--- config.mk ---
export PLATFORM = ihp-sg13g2
export DESIGN_NAME = temporizador_arbitro
export DESIGN_NICKNAME = d
export VERILOG_FILES = /design/src/rtl/temporizador_arbitro.sv
export SDC_FILE = /design/constraint.sdc
export NUM_CORES = 1
export LEC_CHECK = 0
export BUFFER_PORTS_ARGS = -buffer_cell sg13g2_buf_4
export CAP_MARGIN = 10
export CORE_MARGIN = 20
export CORE_UTILIZATION = 57
export CTS_BUF_LIST = sg13g2_buf_16
export CTS_CLUSTER_SIZE = 4
export DETAILED_ROUTE_END_ITERATION = 8
export HOLD_SLACK_MARGIN = 0.12
export MAX_ROUTING_LAYER = Metal4
export PLACE_DENSITY = 0.8
export SLEW_MARGIN = 20
export SYNTH_ARGS = -nofsm -noshare
export SYNTH_HDL_FRONTEND = slang
export SYNTH_SLANG_ARGS = --single-unit
--- constraint.sdc ---
create_clock -name clock -period 1.9 [get_ports clock]
set_input_delay 0.38 -clock clock [delete_from_list [all_inputs] [get_ports clock]]
set_output_delay 0.38 -clock clock [all_outputs]
set_load 0.005 [all_outputs]
--- src/rtl/temporizador_arbitro.sv ---
// temporizador_arbitro: shared seconds timer for the problema_03 control path.
//
// Owns the 1 Hz prescaler and time-shares it between requester A (main FSM
// stop phase) and requester B (password-wait FSM). A granted requester gets
// its duration loaded and counted down in whole seconds, with a per-second
// tick and a one-cycle done pulse at the end.
//
// Ports:
//   clock, reset_n          system clock, asynchronous active-low reset
//   req_a/dur_a             request + duration (s) from A, duration sampled at grant
//   req_b/dur_b             request + duration (s) from B, duration sampled at grant
//   pausa                   (only with TEMPORIZADOR_PAUSA_EN) stall the countdown
//   grant_a/grant_b         current owner of the timer
//   busy                    high while counting or signalling done
//   tick_1hz                one-cycle pulse per elapsed second
//   seg_rest                remaining seconds for the current owner
//   done_a/done_b           one-cycle pulse when the owner's countdown ends
//
// Optional feature macro: TEMPORIZADOR_PAUSA_EN (adds the pausa input).
// All outputs are registered.
module temporizador_arbitro #(
   parameter int CLK_HZ = 50000000,
   parameter int SEC_W  = 6
) (
   input  logic             clock,
   input  logic             reset_n,
`ifdef TEMPORIZADOR_PAUSA_EN
   input  logic             pausa,
`endif
   input  logic             req_a,
   input  logic [SEC_W-1:0] dur_a,
   input  logic             req_b,
   input  logic [SEC_W-1:0] dur_b,
   output logic             grant_a,
   output logic             grant_b,
   output logic             busy,
   output logic             tick_1hz,
   output logic [SEC_W-1:0] seg_rest,
   output logic             done_a,
   output logic             done_b
);

   localparam int PW = (CLK_HZ > 1) ? $clog2(CLK_HZ) : 1;
   localparam logic [PW-1:0] PRESC_MAX = PW'(CLK_HZ - 1);

   localparam logic [1:0] S_IDLE = 2'd0;
   localparam logic [1:0] S_RUN  = 2'd1;
   localparam logic [1:0] S_DONE = 2'd2;

   logic [1:0]       state_q, state_d;
   logic [PW-1:0]    presc_q, presc_d;
   logic [SEC_W-1:0] seg_q, seg_d;
   logic             last_b_q, last_b_d;   // 1: B owned the timer last
   logic             grant_a_q, grant_a_d;
   logic             grant_b_q, grant_b_d;
   logic             busy_q, busy_d;
   logic             tick_q, tick_d;
   logic             done_a_q, done_a_d;
   logic             done_b_q, done_b_d;

   logic hold;
   logic pick_a;
   logic owner_req;

`ifdef TEMPORIZADOR_PAUSA_EN
   assign hold = pausa;
`else
   assign hold = 1'b0;
`endif

   always_comb begin
      state_d   = state_q;
      presc_d   = presc_q;
      seg_d     = seg_q;
      last_b_d  = last_b_q;
      grant_a_d = grant_a_q;
      grant_b_d = grant_b_q;
      busy_d    = busy_q;
      tick_d    = 1'b0;
      done_a_d  = 1'b0;
      done_b_d  = 1'b0;
      // Round-robin: on contention A wins only if B owned the timer last.
      pick_a    = req_a && (!req_b || last_b_q);
      owner_req = grant_a_q ? req_a : req_b;

      case (state_q)
         S_IDLE: begin
            presc_d = '0;
            if (req_a || req_b) begin
               state_d   = S_RUN;
               grant_a_d = pick_a;
               grant_b_d = !pick_a;
               busy_d    = 1'b1;
               seg_d     = pick_a ? dur_a : dur_b;
               last_b_d  = !pick_a;
            end
         end
         S_RUN: begin
            if (!owner_req) begin
               // Owner walked away: silent abort, no done pulse.
               state_d   = S_IDLE;
               grant_a_d = 1'b0;
               grant_b_d = 1'b0;
               busy_d    = 1'b0;
               seg_d     = '0;
               presc_d   = '0;
            end else if (seg_q == '0) begin
               // Zero duration loaded: finish after a single RUN cycle.
               state_d  = S_DONE;
               done_a_d = grant_a_q;
               done_b_d = grant_b_q;
            end else if (!hold) begin
               if (presc_q == PRESC_MAX) begin
                  presc_d = '0;
                  tick_d  = 1'b1;
                  seg_d   = seg_q - SEC_W'(1);
                  if (seg_q == SEC_W'(1)) begin
                     state_d  = S_DONE;
                     done_a_d = grant_a_q;
                     done_b_d = grant_b_q;
                  end
               end else begin
                  presc_d = presc_q + PW'(1);
               end
            end
         end
         S_DONE: begin
            state_d   = S_IDLE;
            grant_a_d = 1'b0;
            grant_b_d = 1'b0;
            busy_d    = 1'b0;
            presc_d   = '0;
         end
         default: begin
            state_d   = S_IDLE;
            grant_a_d = 1'b0;
            grant_b_d = 1'b0;
            busy_d    = 1'b0;
            seg_d     = '0;
            presc_d   = '0;
         end
      endcase
   end

   always_ff @(posedge clock or negedge reset_n) begin
      if (!reset_n) begin
         state_q   <= S_IDLE;
         presc_q   <= '0;
         seg_q     <= '0;
         last_b_q  <= 1'b1;
         grant_a_q <= 1'b0;
         grant_b_q <= 1'b0;
         busy_q    <= 1'b0;
         tick_q    <= 1'b0;
         done_a_q  <= 1'b0;
         done_b_q  <= 1'b0;
      end else begin
         state_q   <= state_d;
         presc_q   <= presc_d;
         seg_q     <= seg_d;
         last_b_q  <= last_b_d;
         grant_a_q <= grant_a_d;
         grant_b_q <= grant_b_d;
         busy_q    <= busy_d;
         tick_q    <= tick_d;
         done_a_q  <= done_a_d;
         done_b_q  <= done_b_d;
      end
   end

   assign grant_a  = grant_a_q;
   assign grant_b  = grant_b_q;
   assign busy     = busy_q;
   assign tick_1hz = tick_q;
   assign seg_rest = seg_q;
   assign done_a   = done_a_q;
   assign done_b   = done_b_q;

endmodule

==> results of run 1 <==
==> layer usage <==
metal | global-route usage (%) | routed length (um)
Metal3 | 10.2 | 2910
Metal5 | - | 0
Metal2 | 18.2 | 4120
Metal4 | 0 | 225
==> final timing paths <==
path / cells after the start / endpoint / start / slack [ps]
worst min-delay path: 1 / done_b / grant_b / 300
worst max register to register: 5 / presc_q[23] / presc_q[8] / 290
worst max-delay path: 5 / presc_q[23] / presc_q[8] / 290
min in group asynchronous: 1 / grant_a / reset_n / 420
worst min register to register: 1 / done_b / grant_b / 300
max in group asynchronous: 3 / presc_q[21] / reset_n / 960
==> final cells by class <==
type / count / area [um^2]
Timing Repair Buffer: 42 / 501
Multi-Input combinational cell: 191 / 1910
Sequential cell: 41 / 2010
Clock inverter: 7 / 38.1
Clock buffer: 9 / 408
Fill cell: 311 / 1730
Inverter: 12 / 65.3
==> registers in the layout (all words and copies together) (netlist names) <==
name / cells
busy: 1
state_q: 2
tick_1hz: 1
done_b: 1
grant_b: 1
last_b_q: 1
grant_a: 1
presc_q: 26
seg_rest: 6
done_a: 1
==> stage by stage <==
step                      setup slack (ps)  area (um^2)
after floorplan                        575         4080
after global placement                 351         4490
after detailed placement               317         4490
after CTS                              311         4930
after global routing                   187         4930
final                                  295         4930
==> critical path: cells and delay by family (launching register included) <==
family | cells | cell delay [ps]
AO/OA/AOI/OAI | 1 | 80
flip-flops | 1 | 240
AND/OR/NAND/NOR | 4 | 1150
==> report_power, final <==
group | switching [uW] | total [uW] | internal (uW)
clock | 280 | 978 | 698
sequential | 81.3 | 1430 | 1350
combinational | 336 | 608 | 272
==> layout by cell type (no fill, tap or decap) <==
cell and count:
sg13g2_or3_1 3, sg13g2_or2_1 6, sg13g2_buf_1 15, sg13g2_or4_1 1
sg13g2_xor2_1 6, sg13g2_a22oi_1 4, sg13g2_o21ai_1 19, sg13g2_and2_1 8
sg13g2_and3_1 3, sg13g2_nor2_1 39, sg13g2_nand3_1 10, sg13g2_inv_1 19
sg13g2_and4_1 2, sg13g2_a221oi_1 5, sg13g2_nor3_1 9, sg13g2_nand2_1 14
sg13g2_buf_16 9, sg13g2_nor4_1 3, sg13g2_dfrbpq_1 41, sg13g2_nor4_2 3
sg13g2_xnor2_1 10, sg13g2_mux2_1 4, sg13g2_nand2b_1 4, sg13g2_a21o_1 2
sg13g2_a21oi_1 11, sg13g2_buf_4 27, sg13g2_nand4_1 13, sg13g2_nand2_2 2
sg13g2_nor2b_1 9, sg13g2_nor2_2 1
==> logic make-up after synthesis <==
logic type | Yosys count | synth area share (%)
AO/OA/AOI/OAI | 41 | 10.1
XOR/XNOR | 16 | 5.69
buffers and inverters | 20 | 3.96
flip-flops | 41 | 49.2
multiplexers | 4 | 1.78
AND/OR/NAND/NOR | 130 | 29.2
==> results.toml, run 1 <==
[synth]
syn-cell-area_um2 = 4080
synth_most_common_cell = "sg13g2_dfrbpq_1"
synth_area_per_cell_um2 = 16.2
synth_commonest_cells = "41 x sg13g2_dfrbpq_1, 39 x sg13g2_nor2_1, 19 x sg13g2_o21ai_1, 14 x sg13g2_nand2_1, 13 x sg13g2_nand4_1"
synth.net_count = 268
synth-warning-count = 1
area_share_of_the_largest_cell_type_after_synthesis_pct = 49.2
ys_seq_area_share_pct = 49.2
main_flop_type_after_synthesis = "sg13g2_dfrbpq_1"
synth_top_cell_by_area = "sg13g2_dfrbpq_1"
yosys_register_bits = 41
synthesis.instances = 252
synth.distinct_cells = 30
synth.top_cells.by_area = "sg13g2_dfrbpq_1 49%, sg13g2_nor2_1 6.9%, sg13g2_o21ai_1 4.2%"

[setup_path]
cp-end-kind = "register"
slowest_delay_ps = 400
cp_slowest_cell = "sg13g2_nand4_1"
worst_ep_required_time_ps = 1930
critical_path.cell_chain = "nand4_1, nor4_2, nand4_1, or3_1, a21oi_1"
crit_fanout = 7
cp_arrival_ps = 1630
timing_worst_setup_path_type = "reg2reg"
worst_setup_start_kind = "register"
critPathMostFrequentCell = "sg13g2_nand4_1"

[timing]
report.final.setup_viol = 0
max_fanout_violation_count = 0
period_needed_ps = 1610
setup_repair_after_global_routing_missed_its_margin = "false"
final_min_period_over_clock_period_pct = 84.5
final_number_of_hold_violating_endpoints = 0
timing.slew.headroom_pct = 85.8
final.setup_skew_ps = 5.65
worst_tran_pin_value_ps = 356
hold_slack_ps = 297
max_clock_freq_mhz = 623
final_max_slew_viol_count = 0
totalNegativeSetupSlack_ps = 0

[clock_tree]
cts-resized-gates = 0
ctsRootBufferMaster = "sg13g2_buf_16"
cts_buffers = 9
hold_buffers = 0
clockBufferDepth = 2
clk_latency_ps = 160
cts.sink_count = 41
cts_setup_buffers = 0
clkSlewWorstSetupHoldPaths_ps = 20
tritoncts_clock_tree = "done"
cts_htree_levels = 3

[power]
power_per_cell_area_nw_per_um2 = 611
p_leak_uw = 0.138
totalPowerFinal_uw = 3020
worst_ir_drop_vdd_uv = 6080

[route]
vias_per_cell = 6.34
avgRoutedWirePerCell_um = 24.0
drt.antenna.violating_nets = 0
drc = 0
postRouteWirelength_mm = 7.25
detailedRoute.firstIterationViolations = 97
drt_first_pass_iters = 4
via_count = 1916

[global_route]
global_route.overflow_total = 0
grt_pass1_vias = 2031
grt_antenna_before_repair = 0
grtUsageTotal_pct = 9.57
largest_net_degree_at_the_start_of_global_routing = 9
grt_pass1_wl_mm = 12.2

[floorplan]
boundaryPins = 28
core_area_um2 = 6670
tap-cell-count = 0
floorplan.die.width_um = 125
fp.dieArea_um2 = 15500
initial_utilization_pct = 61.2
dieHeight_um = 125
core.rowCount = 21

[finish]
syn2layout_area_growth_pct = 20.8
drive_gt1_share_pct = 13.9
finish.net_count = 313
layout_cells_excl_fill = 302
layout.core_utilization_pct = 74.0
antennaDiodeCount = 0

[job]
cap_viol_max_count = 0

[status]
run_status = "finished, final reports clean"

[placement]
place.gp.congestion = 0.586
hpwlAfterDp_mm = 5.63
post-place-cells = 286
buffer_ports.inserted = 27

[worst_hold_path]
worst_hold_path_type = "reg2reg"
No activity file was read; power rests on OpenSTA's default activity.
==> inputs of run 2 (changes only) <==
--- a/config.mk
+++ b/config.mk
@@ -8,13 +8,13 @@
 export BUFFER_PORTS_ARGS = -buffer_cell sg13g2_buf_4
 export CAP_MARGIN = 10
 export CORE_MARGIN = 20
-export CORE_UTILIZATION = 57
+export CORE_UTILIZATION = 52
 export CTS_BUF_LIST = sg13g2_buf_16
 export CTS_CLUSTER_SIZE = 4
 export DETAILED_ROUTE_END_ITERATION = 8
 export HOLD_SLACK_MARGIN = 0.12
 export MAX_ROUTING_LAYER = Metal4
-export PLACE_DENSITY = 0.8
+export PLACE_DENSITY = 0.77
 export SLEW_MARGIN = 20
 export SYNTH_ARGS = -nofsm -noshare
 export SYNTH_HDL_FRONTEND = slang
==> constraint.sdc (replaced) <==
create_clock -name clock -period 1.3 [get_ports clock]
set_input_delay 0.26 -clock clock [delete_from_list [all_inputs] [get_ports clock]]
set_output_delay 0.26 -clock clock [all_outputs]
set_load 0.005 [all_outputs]
==> run 2 against run 1 <==
Global-route usage grew 0.49 points. Fmax grew 24%. Clock power grew 48%. Clock skew shrank 2.4 ps. Register-to-register slack lost 290 ps. Final cell count grew 21%. Die area grew 6.5%. Critical path depth grew 3. Setup slack lost 290 ps. First-iteration DRC count grew 73%. Largest cell class unchanged. Largest power group unchanged. Highest routed layer unchanged.
==> results.toml, run 2 (synthesis gave the netlist of run 1 again) <==
[route]
drt_first_pass_iters = 5
detailedRoute.firstIterationViolations = 168
drt.antenna.violating_nets = 0
via_count = 2176
vias_per_cell = 5.96
postRouteWirelength_mm = 8.65
avgRoutedWirePerCell_um = 23.7
drc = 0

[timing]
setup_repair_after_global_routing_missed_its_margin = "true"
max_fanout_violation_count = 0
report.final.setup_viol = 0
timing.slew.headroom_pct = 90.7
period_needed_ps = 1300
final_number_of_hold_violating_endpoints = 0
max_clock_freq_mhz = 772
final_min_period_over_clock_period_pct = 99.7
worst_tran_pin_value_ps = 234
hold_slack_ps = 305
final.setup_skew_ps = 3.24
final_max_slew_viol_count = 0
setup_ws_ps = 4.54
totalNegativeSetupSlack_ps = 0

[floorplan]
tap-cell-count = 0
floorplan.die.width_um = 129
core_area_um2 = 7340
dieHeight_um = 129
initial_utilization_pct = 55.6
core.rowCount = 22
fp.dieArea_um2 = 16500
boundaryPins = 28

[placement]
buffer_ports.inserted = 27
placement.setup.worst_slack_ps = -64.0
place.gp.congestion = 0.601
hpwlAfterDp_mm = 6.35

[power]
pwr-share-seq_pct = 44.9
worst_ir_drop_vdd_uv = 7170
totalPowerFinal_uw = 4560
p_leak_uw = 0.153
p_switching_uw = 1110
clock_power_share_pct = 31.7
internal_power_uw = 3460
sw_frac_of_total_pct = 24.3
power_per_cell_area_nw_per_um2 = 831
pwr-share-comb_pct = 23.4

[clock_tree]
ctsRootBufferMaster = "sg13g2_buf_16"
clk_latency_ps = 160
cts.sink_count = 41
cts_buffers = 9
tritoncts_clock_tree = "done"
clockBufferDepth = 2
cts_htree_levels = 3
clkSlewWorstSetupHoldPaths_ps = 20

[global_route]
grt_pass1_wl_mm = 13.2
grtUsageTotal_pct = 10.1
grt_pass1_vias = 2235
grt_antenna_before_repair = 0
global_route.overflow_total = 0
largest_net_degree_at_the_start_of_global_routing = 9

[finish]
registers.top_by_ff_count = "presc_q"
layout.core_utilization_pct = 74.8
layout.cells.most_common_list = "68 x sg13g2_buf_1, 37 x sg13g2_nor2_1, 37 x sg13g2_dfrbpq_1"
mostFrequentLayoutCell = "sg13g2_buf_1"
drive_gt1_share_pct = 18.1
antennaDiodeCount = 0
fill_cells = 327
largest_register_ff_count = 26
finish.net_count = 376
syn2layout_area_growth_pct = 34.6

[worst_hold_path]
worst_hold_path_type = "reg2reg"

[setup_path]
timing_worst_setup_path_type = "reg2reg"
crit_fanout = 6
worst_ep_required_time_ps = 1330
worst_setup_start_kind = "register"
cp_arrival_ps = 1330
cp-end-kind = "register"

[job]
cap_viol_max_count = 0

[status]
run_status = "finished, final reports clean"
run 2: routing by layer:
layer / track usage [%] / wire (um)
Metal2: 19.3 / 4850
Metal3: 10.5 / 3420
Metal4: 0.231 / 382
Metal5: - / 0
run 2: worst max-delay path, cell delays in order (launching register included):
cell and delay [ps]:
sg13g2_dfrbpq_1 190, sg13g2_nand4_1 90, sg13g2_buf_2 130, sg13g2_nor4_2 170, sg13g2_buf_2 150, sg13g2_nand3_1 120
sg13g2_nor4_2 120, sg13g2_xnor2_1 100, sg13g2_nor2_1 80
run 2: what timing repair did:
item | CTS | global route
hold buffers | 0 | 0
endpoints found under the setup margin | 11 | 24
pin swaps | 2 | 15
setup buffers | 4 | 19
resized for setup | 2 | 15
run 2: final timing paths:
path / start / end / slack [ps] / cells after the start
worst min register to register: grant_b / done_b / 300 / 1
worst min-delay path: grant_b / done_b / 300 / 1
worst max-delay path: presc_q[4] / presc_q[24] / 5 / 8
worst max register to register: presc_q[4] / presc_q[24] / 5 / 8
min in group asynchronous: reset_n / presc_q[7] / 320 / 1
max in group asynchronous: reset_n / done_b / 620 / 3
run 2: layout make-up:
| type | instances | area [um^2] | area share (%) |
|---|---|---|---|
| multi-input cells | 191 | 1970 | 35.8 |
| flip-flops and latches | 41 | 2020 | 36.7 |
| repair buffers | 105 | 1000 | 18.2 |
| clock buffers | 9 | 408 | 7.43 |
| inverters | 12 | 65.3 | 1.19 |
| clock inverters | 7 | 38.1 | 0.694 |
run 2: power groups by stage:
stage / Combinational, uW / Sequential, uW / Clock, uW
2_1_floorplan: 590 / 2070 / 0
3_3_place_gp: 1010 / 2060 / 0
3_5_place_dp: 1030 / 2060 / 0
4_1_cts: 1040 / 2050 / 1460
5_1_grt: 1170 / 2060 / 1510
6_report: 1070 / 2050 / 1450
run 2: metrics by stage:
step | std cells | cell area [um^2]
6_report | 365 | 5490
5_1_grt | 365 | 5490
4_1_cts | 346 | 5290
3_5_place_dp | 326 | 4800
3_3_place_gp | 326 | 4800
2_1_floorplan | 252 | 4080
==> inputs of run 3 (changes only) <==
--- a/config.mk
+++ b/config.mk
@@ -8,13 +8,13 @@
 export BUFFER_PORTS_ARGS = -buffer_cell sg13g2_buf_4
 export CAP_MARGIN = 10
 export CORE_MARGIN = 20
-export CORE_UTILIZATION = 52
+export CORE_UTILIZATION = 38
 export CTS_BUF_LIST = sg13g2_buf_16
 export CTS_CLUSTER_SIZE = 4
 export DETAILED_ROUTE_END_ITERATION = 8
 export HOLD_SLACK_MARGIN = 0.12
 export MAX_ROUTING_LAYER = Metal4
-export PLACE_DENSITY = 0.77
+export SETUP_SLACK_MARGIN = 0.1
 export SLEW_MARGIN = 20
 export SYNTH_ARGS = -nofsm -noshare
 export SYNTH_HDL_FRONTEND = slang
==> run 3 against run 2 <==
The run now ends with negative setup slack unresolved. Sequential power about the same. Cell area decreased by 1.9%. First-iteration DRC count down 55%. Combinational power barely moved. Via count shrank 4.0%. Die area up 25%. Routed wire length shrank 7.3%. Hold slack worse by 12 ps. Sequential share of layout area up 0.75 points. Power shrank 0.23%. Utilization is 22 points lower. Largest cell class unchanged. Largest power group unchanged.
==> results.toml, run 3 (synthesis gave the netlist of run 1 again) <==
[clock_tree]
cts.sink_count = 41
cts_htree_levels = 3
clockBufferDepth = 2
clk_latency_ps = 160
clkSlewWorstSetupHoldPaths_ps = 20
tritoncts_clock_tree = "done"
ctsRootBufferMaster = "sg13g2_buf_16"
cts_buffers = 9

[floorplan]
floorplan.die.width_um = 144
boundaryPins = 28
initial_utilization_pct = 40.3
dieHeight_um = 144
core.rowCount = 26
fp.dieArea_um2 = 20600
tap-cell-count = 0
core_area_um2 = 10100

[worst_hold_path]
worst_hold_path_type = "reg2reg"
hp-start = "grant_b"
hold_end = "done_b"
hold-path-cell-count = 1

[setup_path]
slowest_delay_ps = 210
cp_arrival_ps = 1360
crit_fanout = 5
r2r_slack_ps = -20
worst_reg2reg_startpoint = "presc_q[8]"
reg2regPathDepth = 9
worst_path_dominant_cell_family = "simple AND/OR/NAND/NOR gates"
r2r-end = "presc_q[14]"
timing_worst_setup_path_type = "reg2reg"
worst_ep_required_time_ps = 1340
worst_setup_path_startpoint = "presc_q[8]"
cp_slowest_cell = "sg13g2_nor4_2"
critPathMostFrequentCell = "sg13g2_buf_2"
worstPathBufferInverterCount = 3
cp-end-kind = "register"
worst_setup_start_kind = "register"
critical_path.cell_chain = "nand4_1, buf_2, nor4_2, buf_1, buf_2, and2_2, a22oi_1, o21ai_1, a21oi_1"

[timing]
worst_tran_pin_value_ps = 272
max_fanout_violation_count = 0
setup_ws_ps = -17.2
final_number_of_hold_violating_endpoints = 0
final_max_slew_viol_count = 0
period_needed_ps = 1320
totalNegativeSetupSlack_ps = -17.2
final.setup_skew_ps = 2.02
setup_repair_after_global_routing_missed_its_margin = "true"
max_clock_freq_mhz = 759
final_min_period_over_clock_period_pct = 101
timing.slew.headroom_pct = 89.2
report.final.setup_viol = 1

[route]
routed-wl-metal4_um = 130
detailedRoute.firstIterationViolations = 75
avgRoutedWirePerCell_um = 23.2
postRouteWirelength_mm = 8.02
drc = 0
metal3RoutedLength_mm = 3.66
via_count = 2088
drt.antenna.violating_nets = 0
drt_first_pass_iters = 4
top_layer = "Metal4"
sum_of_routed_wire_segments_on_metal2_mm = 4.23
vias_per_cell = 6.03

[placement]
placed_cell_area_um2 = 4750
place.gp.congestion = 0.644
buffer_ports.inserted = 27
hpwlAfterDp_mm = 6.09

[finish]
mostFrequentLayoutCell = "sg13g2_buf_1"
largest_register_ff_count = 26
syn2layout_area_growth_pct = 32.0
registers.top_by_ff_count = "presc_q"
drive_gt1_share_pct = 22.8
layout.cells.most_common_list = "43 x sg13g2_buf_1, 36 x sg13g2_dfrbpq_1, 34 x sg13g2_nor2_1"
antennaDiodeCount = 0
final_cell_area_um2 = 5390
finish.net_count = 357

[global_route]
grt_antenna_before_repair = 0
grt_pass1_vias = 2131
largest_net_degree_at_the_start_of_global_routing = 9
grt_pass1_wl_mm = 12.6
grtUsageTotal_pct = 7.64
global_route.overflow_total = 0

[power]
p_leak_uw = 0.327
power_per_cell_area_nw_per_um2 = 845
worst_ir_drop_vdd_uv = 7790

[status]
run_status = "complete, but fails checks"
violated_checks = "negative setup slack"

[job]
cap_viol_max_count = 0
-- run 3: cell count changes in the layout (fill, tap and decap cells not counted), moves of 2 or more --
cell	change
sg13g2_buf_1	-25
sg13g2_nor2_1	-3
sg13g2_nor2_2	+3
sg13g2_a21oi_2	+2
sg13g2_a21oi_1	-2
sg13g2_buf_2	+5
-- run 3: power breakdown --
part | switching, uW | total, uW | internal [uW]
sequential | 94.9 | 2070 | 1970
clock | 413 | 1430 | 1020
combinational | 577 | 1050 | 476
total | 1090 | 4550 | 3470
-- run 3: area by class of cell --
type,instances,area [um^2]
clock buffers,9,408
clock inverters,7,38.1
fillers,591,4750
inverters,12,65.3
multi-input cells,191,1980
flip-flops and latches,41,2020
repair buffers,86,880
-- run 3: through the flow --
| step | worst slack, ps | hold slack, ps | std cells | utilization, % | total power [uW] |
|---|---|---|---|---|---|
| after floorplan | 39.6 | 273 | 252 | - | 2670 |
| after global placement | 37.7 | 283 | 317 | 46.9 | 3060 |
| after detailed placement | 16.6 | 287 | 317 | 46.9 | 3070 |
| after CTS | 22.3 | 299 | 338 | 52.0 | 4530 |
| after global routing | -79.1 | 311 | 346 | 53.1 | 4740 |
| final | -17.2 | 293 | 346 | 53.1 | 4550 |
-- run 3: repair_timing --
| action | 4_1_cts | 5_1_grt |
|---|---|---|
| gates resized for setup | 8 | 18 |
| hold buffers | 0 | 0 |
| pin swaps | 12 | 13 |
| setup endpoints to repair | 22 | 30 |
| setup buffers | 5 | 8 |
-- run 3: worst max path at each step --
stage                             end  slack, ps  cells after the start
final                     presc_q[14]        -20                      9
after global routing      presc_q[14]        -80                      9
after CTS                 seg_rest[0]         20                      7
after detailed placement  seg_rest[0]         20                      7
after global placement    presc_q[23]         40                      6
after floorplan           seg_rest[0]         40                      7
-- run 3: worst register-to-register path, stage by stage, from the launching register on --
cell	delay [ps]
sg13g2_dfrbpq_2	190
sg13g2_nand4_1	100
sg13g2_buf_2	110
sg13g2_nor4_2	210
sg13g2_buf_1	120
sg13g2_buf_2	90
sg13g2_and2_2	120
sg13g2_a22oi_1	70
sg13g2_o21ai_1	100
sg13g2_a21oi_1	70
-- run 3: routing by layer --
metal,vias to the layer above,global-route usage (%)
Metal5,-,-
Metal4,0,0
Metal3,34,9.43
Metal2,957,13.0
Metal1,1097,-
